<file path="config.mk">
export PLATFORM = asap7
export DESIGN_NAME = dma_burst_splitter
export DESIGN_NICKNAME = d
export VERILOG_FILES = /design/src/rtl/dma_burst_splitter.sv
export SDC_FILE = /design/constraint.sdc
export NUM_CORES = 1
export LEC_CHECK = 0
export BUFFER_PORTS_ARGS = -buffer_cell BUFx4_ASAP7_75t_R
export CAP_MARGIN = 20
export CORE_ASPECT_RATIO = 0.75
export CORE_UTILIZATION = 59
export CORNER = TC
export DETAILED_ROUTE_END_ITERATION = 10
export PLACE_DENSITY = 0.93
export SETUP_SLACK_MARGIN = 30.0
export SLEW_MARGIN = 20
export SYNTH_ARGS = -nofsm -noshare
export SYNTH_HDL_FRONTEND = slang
export SYNTH_SLANG_ARGS = --single-unit
</file>
<file path="constraint.sdc">
# times in ps, capacitances in fF
create_clock -name clk -period 520 [get_ports clk]
set_input_delay 52 -clock clk [delete_from_list [all_inputs] [get_ports clk]]
set_output_delay 52 -clock clk [all_outputs]
set_load 0.5 [all_outputs]
</file>
<file path="src/rtl/dma_burst_splitter.sv">
// dma_burst_splitter: takes one transfer descriptor and issues it to a memory
// arbiter client port as a series of bursts. Each burst is at most MAX_BURST
// words and never crosses a PAGE_BYTES boundary. buf_off tells the owning
// engine which slice of its data buffer belongs to the current burst.
//
// Handshakes:
//   cmd: a descriptor transfers on a cycle where cmd_valid && cmd_ready. The
//        fields are sampled only in that cycle. cmd_ready is high exactly
//        when the block is idle.
//   mem: mem_req stays high until the arbiter returns a one-cycle mem_ack.
//        mem_req is masked combinationally by mem_ack, so it is low in the
//        ack cycle. mem_rw, mem_addr, mem_len and buf_off do not change while
//        the request is pending.
module dma_burst_splitter #(
  parameter int unsigned MAX_BURST  = 8192,
  parameter int unsigned PAGE_BYTES = 65536
) (
  input  logic        clk,
  input  logic        rst,
  input  logic        cmd_valid,
  output logic        cmd_ready,
  input  logic        cmd_rw,
  input  logic [47:0] cmd_addr,
  input  logic [31:0] cmd_len,
  output logic        mem_req,
  output logic        mem_rw,
  output logic [47:0] mem_addr,
  output logic [31:0] mem_len,
  input  logic        mem_ack,
  output logic [31:0] buf_off,
  output logic        burst_done,
  output logic        done,
  output logic        err
);

  localparam logic [1:0] IDLE = 2'd0;
  localparam logic [1:0] CALC = 2'd1;
  localparam logic [1:0] REQ  = 2'd2;
  localparam logic [1:0] FIN  = 2'd3;

  logic [1:0]  state;
  logic [47:0] cur_addr;
  logic [31:0] remaining;
  logic [31:0] len_q;
  logic [31:0] off_q;
  logic        rw_q;
  logic        burst_done_q;
  logic        err_q;

  logic [47:0] page_off;
  logic [31:0] page_left;
  logic [31:0] burst_len;

  // Next burst length: limited by the words still owed, MAX_BURST, and the
  // words left before the next page boundary.
  always_comb begin
    page_off  = cur_addr & (48'(PAGE_BYTES) - 48'd1);
    page_left = 32'((48'(PAGE_BYTES) - page_off) >> 3);
    burst_len = remaining;
    if (burst_len > 32'(MAX_BURST)) burst_len = 32'(MAX_BURST);
    if (burst_len > page_left)      burst_len = page_left;
  end

  // Descriptor capture, burst sequencing and the bookkeeping done on each ack.
  always_ff @(posedge clk) begin
    if (rst) begin
      state        <= IDLE;
      cur_addr     <= '0;
      remaining    <= '0;
      len_q        <= '0;
      off_q        <= '0;
      rw_q         <= 1'b0;
      burst_done_q <= 1'b0;
      err_q        <= 1'b0;
    end else begin
      burst_done_q <= 1'b0;
      err_q        <= 1'b0;
      case (state)
        IDLE: begin
          if (cmd_valid) begin
            rw_q      <= cmd_rw;
            cur_addr  <= cmd_addr;
            remaining <= cmd_len;
            off_q     <= '0;
            if (cmd_addr[2:0] != 3'd0) begin
              err_q <= 1'b1;
            end else if (cmd_len == 32'd0) begin
              state <= FIN;
            end else begin
              state <= CALC;
            end
          end
        end
        CALC: begin
          len_q <= burst_len;
          state <= REQ;
        end
        REQ: begin
          if (mem_ack) begin
            cur_addr     <= cur_addr + 48'({len_q, 3'b000});
            remaining    <= remaining - len_q;
            off_q        <= off_q + len_q;
            burst_done_q <= 1'b1;
            state        <= (remaining == len_q) ? FIN : CALC;
          end
        end
        FIN: begin
          state <= IDLE;
        end
        default: begin
          state <= IDLE;
        end
      endcase
    end
  end

  // Outputs: the request is masked by the ack so one burst is never serviced twice.
  always_comb begin
    cmd_ready  = (state == IDLE);
    mem_req    = (state == REQ) && !mem_ack;
    mem_rw     = rw_q;
    mem_addr   = cur_addr;
    mem_len    = len_q;
    buf_off    = off_q;
    burst_done = burst_done_q;
    done       = (state == FIN);
    err        = err_q;
  end

endmodule

</file>
# Yosys cells after proc, flatten, opt, wreduce, memory -nomap -nowiden
# Index checks and enable logic that the tools add are counted.
[op_classes]
n_addsub = 4
order_cmp = 2
n_eq_ne = 7
mux = 19
bitwise = 3
reduce_logical = 11
[ops]
columns = ["operator", "n"]
rows = [
  ["32-bit two-way mux", 6],
  ["32-bit case mux with 2 select lines", 2],
  ["48-bit two-way mux", 2],
  ["48-bit case mux with 2 select lines", 1],
  ["48-bit by 35-bit adder with 48-bit output", 1],
  ["32-bit adder", 1],
  ["32-bit equality test", 1],
  ["32-bit by 14-bit greater-than comparator with 1-bit output (second input constant)", 1],
  ["32-bit greater-than comparator", 1],
  ["32-bit zero test", 1],
  ["32-bit subtractor", 1],
  ["17-bit by 16-bit subtractor with 18-bit output (first input constant)", 1],
  ["2-bit two-way mux", 5],
  ["2-bit case mux with 4 select lines", 1],
  ["2-bit != test (second input constant)", 3],
  ["3-bit AND reduction", 2],
  ["2-bit equality test (second input constant)", 2],
  ["1-bit inverter", 3],
  ["3-bit nonzero test", 1],
  ["3-bit OR reduction", 1],
  ["2-bit by 1-bit equality test with 1-bit output (second input constant)", 1],
  ["2-bit zero test", 1],
  ["1-bit two-way mux", 2],
  ["2-bit AND reduction", 1],
  ["4 further kinds", 4],
]
[totals]
ff_bits = 149
in_bits = 85
out_inout_bits = 118

# Depth between registers and ports, before layout
# Gate-level depths: netlist (run 1).
[logic_depth]
ltp_word = 5
mapped_depth = 15
ltp_nobuf = 12

# Worst setup path before layout (run 1)
# No wires, ideal clock.
[synth_timing]
path_type = "register -> register"
from = "register len_q[1] (netlist: mem_len[1])"
to = "register cur_addr[47] (netlist: mem_addr[47])"
setup_time_ps = 6.8
arrival_ps = 490.4
slack_ps = 22.9
path_stages_with_launch = 15
n_path_buf = 2
synth_period_minus_slack_ps = 497.1
cell_sequence = "DFFHQNx1 BUFx2 INVx1 FAx1 MAJx2 MAJx2 OA21x2 OA31x2 OA211x2 OA21x2 BUFx2 OR4x1 OR4x1 OA21x2 OA211x2"
[synth_via]
elab_chain_len = 3
[synth_lines]
columns = ["item", "line_no", "text"]
rows = [
  ["start: declaration", "44", "logic [31:0] len_q;"],
  ["start signal: assignment", "95", "len_q <= burst_len;"],
  ["48-bit by 35-bit adder with 48-bit output", "100", "cur_addr <= cur_addr + 48'({len_q, 3'b000});"],
  ["48-bit two-way mux", "99", "if (mem_ack) begin"],
  ["48-bit case mux with 2 select lines", "78", "case (state)"],
  ["end signal: assignment", "82", "cur_addr <= cmd_addr;"],
  ["end signal: assignment", "100", ""],
  ["end: declaration", "42", "logic [47:0] cur_addr;"],
]
# Every way passes these cells. The select of a mux whose other input is x is not followed.
# A chain may end at the register's enable or synchronous reset.

# Worst setup path in the final report (run 1)
[layout_timing]
from = "register len_q[0] (netlist: mem_len[0])"
to = "register remaining[22]"
[layout_via]
elab_chain_len = 3
[layout_lines]
columns = ["item", "line_no", "text"]
rows = [
  ["32-bit subtractor", "101", "remaining <= remaining - len_q;"],
  ["32-bit two-way mux", "99", ""],
  ["32-bit case mux with 2 select lines", "78", ""],
  ["end signal: assignment", "83", "remaining <= cmd_len;"],
  ["end signal: assignment", "101", ""],
  ["end: declaration", "43", "logic [31:0] remaining;"],
]
# Every way passes these cells. The select of a mux whose other input is x is not followed.

==> flow_summary.ini, run 1 <==
[status]
outcome = finished, final reports clean

[clock_network]
clk_latency_ps = 88
cts.sinks = 131
root_buffer = BUFx4
h-tree-depth = 4
clkTransAtPathRegs_ps = 16
cts_buffers = 17
clockBufferDepth = 2
cts_tree = done

[finish]
design_area_um2 = 195.8
nets = 1699
multi_input_area_um2 = 116.6
final_cells = 1730
drive_gt1_frac = 0.4464
antenna_cells = 0
layout.area.seq_um2 = 38.21
fillers = 1365
area_growth_syn_to_layout_pct = 14.48
final_util = 0.6851

[hold_path]
holdPathEnd = remaining[28]
min_path_type = in -> reg
hold_depth = 3
hp-start = cmd_len[28]

[yosys]
yosysSeqAreaShare = 0.2233
synth_cell_type_count = 49
ys_ff_latch = 131
synth.top_cell.area_share = 0.2233
async_flop_share = 0
yosys-top-cells-area = DFFHQNx1, XNOR2x2, OA21x2
netlist_instances = 1450
synth.cell_area_um2 = 171.0
synth_area_per_cell_um2 = 0.1180
yosysWarnings = 1
synth_flop_cell = DFFHQNx1
yosys.area.top_type = DFFHQNx1

[global_routing]
grt.busiest_layer = M2
grt_pass1_vias = 13340
grt_overflow_total = 0
use_m2 = 0.3435
grtUsagem4 = 0.05758
gr-usage-m3 = 0.2864
grt_pass1_wl_mm = 6.995
gr-usage-all-layers = 0.1494
grt_max_degree = 84

[sta]
finalClockSkew_ps = 5.945
timing.final.crit_period_ps = 484.6
fin_hold_ws_ps = 6.787
finalHoldViolations = 0
rsz0062_at_grt = no
fmax_ghz = 2.064
relSlewSlack = 0.3777
tns_ps = 0
drv_slew = 0
finalCritPeriodShare = 0.9319
worst_pin_slew_ps = 199.1
fin_ws_ps = 35.42
setup_viol_count_final = 0

[power_and_ir_drop]
power_mw = 0.9109
ir_worst_vdd_uv = 2085
p_leak_nw = 193.3
cellPowerDensity_mw_per_mm2 = 4652

[route]
ant_nets = 0
drc = 0
via_count = 15100
drt_pass1_iterations = 6
drtIter0Drc = 443
drt-wirelength-per-cell_um = 2.693
viasPerCell = 8.728
wl_mm = 4.659

[setup_path]
crit_required_ps = 592
reg2reg_depth = 14
cp_cell_sequence = BUFx3, INVx1, AND2x2, FAx1, MAJx2, MAJx2, AO32x1, AO32x1, AO221x1, AOI221x1, BUFx6f, AND4x1, OA21x2, OA211x2
crit_slowest_cell = DFFHQNx1
cp_data_arrival_time_ps = 557
r2r-start = mem_len[0]
path_class = reg -> reg
crit_path_start_kind = flip-flop
rr_endpoint = remaining[22]
critPathCaptureType = flip-flop
path_max_fanout = 10
path_buf_inv = 3
r2r_setup_slack_ps = 35
cp_slowest_stage_delay_ps = 66
critPathTopFamily = compound AO/OA/AOI/OAI gates

[floorplanning]
coreArea_um2 = 285.8
dieHeight_um = 16.75
fp-row-count = 54
die_w_um = 21.66
dieArea_um2 = 362.7
initial_core_util = 0.5985
ios = 203

[placement]
pre_cts_ws_ps = 25.52
place_area_um2 = 188.5
dp_cells = 1680
place.gp.congestion = 0.6598
io_buffers = 184
hpwl_mm = 3.486

[job]
cap_violations = 0
worst register-to-register path, stage delays in order (launching register included):
cell and delay, ps:
DFFHQNx1 66, BUFx3 29, INVx1 12, AND2x2 24, FAx1 25, MAJx2 37
MAJx2 31, AO32x1 35, AO32x1 35, AO221x1 42, AOI221x1 27, BUFx6f 27
AND4x1 32, OA21x2 21, OA211x2 26
power by group:
part	leakage, nW	switching [mW]	internal (mW)	total (mW)
clock	7.78	0.130	0.199	0.328
sequential	29.3	0.0202	0.315	0.335
combinational	156	0.121	0.126	0.248
cell families after synthesis:
kind of cell             after synthesis  synth area share
AO/OA/AOI/OAI                        422            0.2884
adder cells (fa/ha/maj)               30           0.02429
other                                  1         0.0002557
AND/OR/NAND/NOR                      497            0.2779
flip-flops                           131            0.2233
buffers and inverters                272           0.09471
XOR/XNOR                              97           0.09113
layout make-up:
cell class                 count  area share
clock buffer                  25     0.02517
clock inverter                 5    0.002085
inverter                     144     0.03232
multi-input combinational   1046      0.5955
sequential                   131      0.1952
tap                          108     0.01608
tie                           18    0.004021
timing repair buffer         253      0.1296
cells in the mapped netlist (all sizes together) (31+ instances only):
cell and n:
AO21 96, OR3 64, OA21 108, OAI21 31, OA211 57, XNOR2 75
NAND2 78, BUF 128, DFFHQN 131, OR4 53, AND2 79, OR2 39
AND3 65, NOR2 43, INV 144
registers in the layout (all words and copies together) (netlist names):
register and cells:
burst_done 1, mem_len 14, mem_addr 48, buf_off 32
state 2, err 1, remaining 32, mem_rw 1
worst max path at each step:
stage	from	end	slack, ps	cells after the start
floorplan	mem_len[1]	mem_addr[47]	43	14
CTS	buf_off[0]	buf_off[24]	31	12
finish	mem_len[0]	remaining[22]	35	14
global route	mem_len[0]	buf_off[24]	28	12
global placement	buf_off[1]	buf_off[24]	33	12
detailed placement	buf_off[1]	buf_off[24]	26	12
cells in the final DEF (no fill, tap or decap), types with 6 or more instances in the layout:
cell,n
BUFx4,185
BUFx6f,7
OAI21x1,31
AND2x2,79
MAJx2,27
BUFx3,55
NAND3x1,8
BUFx10,22
AO22x1,7
AND3x1,63
AOI221x1,7
BUFx2,6
OA211x2,57
XOR2x2,21
AND4x1,28
AO32x1,20
DFFHQNx1,130
OR5x1,13
NOR2x1,43
OA21x2,108
TIELOx1,18
AND5x1,14
OR4x1,53
AOI21x1,25
AOI211x1,12
AO221x1,20
NOR3x1,7
OA31x2,13
OR3x1,64
OAI22x1,9
INVx1,142
XNOR2x2,74
OR2x2,39
NAND2x1,78
AO21x1,96
timing repair:
| action | 4_1_cts | 5_1_grt |
|---|---|---|
| setup buffers | 5 | 10 |
| gates resized for setup | 0 | 4 |
| setup endpoints to repair | 8 | 13 |
| hold buffers | 1 | 4 |
| hold endpoints to repair | 1 | 4 |
| pin swaps | 1 | 7 |
layer usage:
| layer | wire length, um | share of wire | up-vias |
|---|---|---|---|
| M7 | 0 | 0 | - |
| M6 | 2 | 0.00043 | 0 |
| M5 | 172 | 0.037 | 4 |
| M4 | 814 | 0.17 | 205 |
| M3 | 2138 | 0.46 | 1546 |
| M2 | 1531 | 0.33 | 7895 |
| M1 | - | - | 5450 |
Note: power is estimated with default switching activity, not from simulation.
==> run 2: changes to the inputs <==
Settings changed: CORE_UTILIZATION 59 to 45, CTS_CLUSTER_SIZE set to 10, PLACE_DENSITY 0.93 to 0.77.
==> flow_summary.ini, run 2 (synthesis results as in run 1) <==
[status]
outcome = finished, final reports clean

[sta]
setup_viol_count_final = 0
drv_slew = 0
tns_ps = 0
fin_ws_ps = 36.53
fmax_ghz = 2.068
relSlewSlack = 0.3465
finalHoldViolations = 0
fin_hold_ws_ps = 10.03
finalCritPeriodShare = 0.9298
rsz0062_at_grt = yes
timing.final.crit_period_ps = 483.5
finalClockSkew_ps = 9.849
worst_pin_slew_ps = 209.1

[setup_path]
cp-startpoint = mem_len[0]
critPathCaptureType = flip-flop
path_max_fanout = 6
cp_slowest_stage_delay_ps = 65
cp_cell_sequence = BUFx3, INVx2, AND2x2, FAx1, MAJx2, MAJx2, AO32x1, AO32x1, AO221x1, AOI221x1, BUFx3, BUFx3, NAND3x1, AO21x1, AOI221x1
path_class = reg -> reg
crit_path_start_kind = flip-flop
cp_common_cell = BUFx3
crit_slowest_cell = DFFHQNx1
r2r-start = mem_len[0]
cp_data_arrival_time_ps = 541
crit_required_ps = 577

[route]
via_count = 14970
drt-wirelength-per-cell_um = 2.774
routedLengthm2_mm = 1.750
drt_pass1_iterations = 4
dr_wl_m3_mm = 2.196
drtIter0Drc = 474
m4_length_um = 774
drc = 0
ant_nets = 0
wl_mm = 4.868
viasPerCell = 8.532
top_layer = M5

[placement]
hpwl_mm = 3.640
place.gp.congestion = 0.6023
pre_cts_ws_ps = 21.59
io_buffers = 184
dp_cells = 1699

[clock_network]
cts_tree = done
clkTransAtPathRegs_ps = 13
clk_latency_ps = 82
ctsHoldBuffers = 0
root_buffer = BUFx8
h-tree-depth = 4
cts_buffers = 17
clockBufferDepth = 2
cts.sinks = 131

[floorplanning]
dieHeight_um = 18.88
die_w_um = 24.51
initial_core_util = 0.4548
coreArea_um2 = 376.0
dieArea_um2 = 462.8
fp-row-count = 62
ios = 203

[hold_path]
hp-start = cmd_addr[24]
min_path_type = in -> reg

[global_routing]
grt_overflow_total = 0
grt_max_degree = 79
gr-usage-all-layers = 0.1209
grt_pass1_vias = 13220
grt_pass1_wl_mm = 7.135

[power_and_ir_drop]
power_mw = 1.056
p_leak_nw = 199.3
cellPowerDensity_mw_per_mm2 = 5282
ir_worst_vdd_uv = 2959

[finish]
final_cells = 1755
largest_register_ffs = 48
area_growth_syn_to_layout_pct = 16.90
final_common_cell = BUFx4
nets = 1706
antenna_cells = 0
final_cell_mix = BUFx4, INVx1, DFFHQNx1
drive_gt1_frac = 0.4537

[job]
cap_violations = 0
[run 2: final timing paths]
check | to | depth (start not counted) | slack, ps
worst min-delay path | mem_addr[24] | 3 | 10
worst max register to register | remaining[28] | 15 | 37
worst min register to register | mem_addr[43] | 1 | 66
worst max-delay path | remaining[28] | 15 | 37
[run 2: where the power goes]
part           internal [mW]  leakage (nW)  total, mW  switching, mW
logic                  0.127           157      0.250          0.123
clock network          0.308          12.6      0.471          0.163
registers              0.316          29.4      0.335         0.0191
[run 2: final cells by class]
cell class,instances,area [um^2]
fillers,1893,176.1
multi-input cells,1047,116.9
flip-flops and latches,131,38.23
repair buffers,259,25.68
clock buffers,24,7.261
inverters,144,6.371
well taps,124,3.616
clock inverters,8,1.079
tie cells,18,0.7873
[run 2: metal layers]
metal	track usage	vias up
M1	-	5468
M2	0.2863	7987
M3	0.2253	1357
M4	0.04996	162
M5	0.03052	0
M6	0	0
M7	0	-
[run 2: through the flow]
stage | utilization | cell area [um^2]
4_1_cts | 0.5262 | 197.9
2_1_floorplan | - | 171.8
5_1_grt | 0.5317 | 199.9
3_3_place_gp | 0.5028 | 189.1
6_report | 0.5317 | 199.9
3_5_place_dp | 0.5028 | 189.1
[run 2: timing repair]
action                     4_1_cts  5_1_grt
gates cloned                     0        2
setup endpoints to repair       15       21
gates resized for setup          4        5
setup buffers                    4       18
pin swaps                        3       11
[run 2: critical path, delay by kind of cell (launching register included)]
family	cells	cell delay, ps
DFF	1	65
buffers and inverters	4	88
adders and majority gates	3	87
and+or+nand+nor	2	36
AOI/OAI and AO/OA	6	181
==> run 3: changes to the inputs <==
Settings changed: RECOVER_POWER set to 100.
==> flow_summary.ini, run 3 (synthesis results as in run 1) <==
[finish]
design_area_um2 = 199.1
largest_register_ffs = 48
antenna_cells = 0
final_util = 0.5294
nets = 1706
final_cells = 1755
multi_input_area_um2 = 116.7
area_growth_syn_to_layout_pct = 16.39
drive_gt1_frac = 0.4500
fillers = 1908
final_cell_mix = BUFx4, INVx1, DFFHQNx1
final_common_cell = BUFx4
layout.area.seq_um2 = 38.23

[power_and_ir_drop]
ir_worst_vdd_uv = 2958
p_leak_nw = 197.0
cellPowerDensity_mw_per_mm2 = 5298
power_mw = 1.055

[status]
outcome = finished, final reports clean

[setup_path]
path_depth = 15
cp-startpoint = mem_len[0]
cp_data_arrival_time_ps = 553
crit_slowest_cell = DFFHQNx1
path_buf_inv = 4
path_class = reg -> reg
reg2reg_depth = 15
crit_path_start_kind = flip-flop
cp_common_cell = BUFx2
critPathCaptureType = flip-flop
rr_endpoint = remaining[28]
critPathTopFamily = compound AO/OA/AOI/OAI gates
path_max_fanout = 6
cp_slowest_stage_delay_ps = 65
crit_required_ps = 576
cp_cell_sequence = BUFx2, INVx1, AND2x2, FAx1, MAJx2, MAJx2, AO32x1, AO32x1, AO221x1, AOI221x1, BUFx2, BUFx2, NAND3x1, AO21x1, AOI221x1
r2r-start = mem_len[0]
r2r_setup_slack_ps = 23

[placement]
hpwl_mm = 3.640
pre_cts_ws_ps = 21.59
place_area_um2 = 189.1
dp_cells = 1699
io_buffers = 184
place.gp.congestion = 0.6023

[global_routing]
grt_overflow_total = 0
grt_max_degree = 79
gr-usage-all-layers = 0.1209
grt_pass1_wl_mm = 7.135
grt_pass1_vias = 13220

[sta]
finalHoldViolations = 0
fin_ws_ps = 23.12
timing.final.crit_period_ps = 496.9
setup_viol_count_final = 0
fin_hold_ws_ps = 9.584
worst_pin_slew_ps = 250.1
finalClockSkew_ps = 9.315
relSlewSlack = 0.2185
fmax_ghz = 2.013
tns_ps = 0
finalCritPeriodShare = 0.9555
rsz0062_at_grt = yes
drv_slew = 0

[route]
viasPerCell = 8.552
ant_nets = 0
drt-wirelength-per-cell_um = 2.766
wl_mm = 4.855
drt_pass1_iterations = 4
drtIter0Drc = 483
via_count = 15010
drc = 0

[floorplanning]
dieHeight_um = 18.88
die_w_um = 24.51
fp-row-count = 62
initial_core_util = 0.4548
coreArea_um2 = 376.0
dieArea_um2 = 462.8
ios = 203

[hold_path]
hp-start = cmd_rw
hold_depth = 2
holdPathEnd = mem_rw
min_path_type = in -> reg

[clock_network]
clockBufferDepth = 2
root_buffer = BUFx8
cts_tree = done
clkTransAtPathRegs_ps = 13
h-tree-depth = 4
cts_buffers = 17
clk_latency_ps = 83
cts.sinks = 131

[job]
cap_violations = 0
run 3: power by group:
group          total, mW  internal [mW]  switching [mW]
Clock              0.472          0.308           0.164
Sequential         0.334          0.315          0.0188
Combinational      0.249          0.126           0.122
Total               1.05          0.749           0.305
run 3: worst max-delay path by stage:
stage | to
global placement | mem_addr[35]
floorplan | mem_addr[47]
finish | remaining[28]
detailed placement | mem_addr[35]
global route | remaining[28]
CTS | mem_addr[47]
run 3: worst reg2reg max path, stage by stage (launching register included):
cell      delay [ps]
DFFHQNx1          65
BUFx2             30
INVx1             11
AND2x2            24
FAx1              24
MAJx2             34
MAJx2             30
AO32x1            37
AO32x1            37
AO221x1           39
AOI221x1          25
BUFx2             34
BUFx2             25
NAND3x1           14
AO21x1            27
AOI221x1          16
run 3: area by class of cell:
cell class,instances,area share
Clock buffer,24,0.03647
Clock inverter,8,0.005420
Inverter,144,0.03171
Multi-Input combinational cell,1047,0.5863
Sequential cell,131,0.1920
Tap cell,124,0.01816
Tie cell,18,0.003955
Timing Repair Buffer,259,0.1259
run 3: timing repair:
action                                  in CTS  in global routing
cloned                                       0                  2
setup buffers                                4                 18
pin swaps                                    3                 11
endpoints found under the hold margin        0                  0
gates resized for setup                      4                  5
hold buffers                                 0                  0
endpoints found under the setup margin      15                 21
run 3: metal layers:
| metal | vias up | wire (um) | global-route usage | part of all wire |
|---|---|---|---|---|
| M1 | 5468 | - | - | - |
| M2 | 7960 | 1746 | 0.2863 | 0.36 |
| M3 | 1397 | 2186 | 0.2253 | 0.45 |
| M4 | 181 | 760 | 0.04996 | 0.16 |
| M5 | 2 | 154 | 0.03052 | 0.032 |
| M6 | 0 | 7 | 0 | 0.0014 |
| M7 | - | 0 | 0 | 0 |
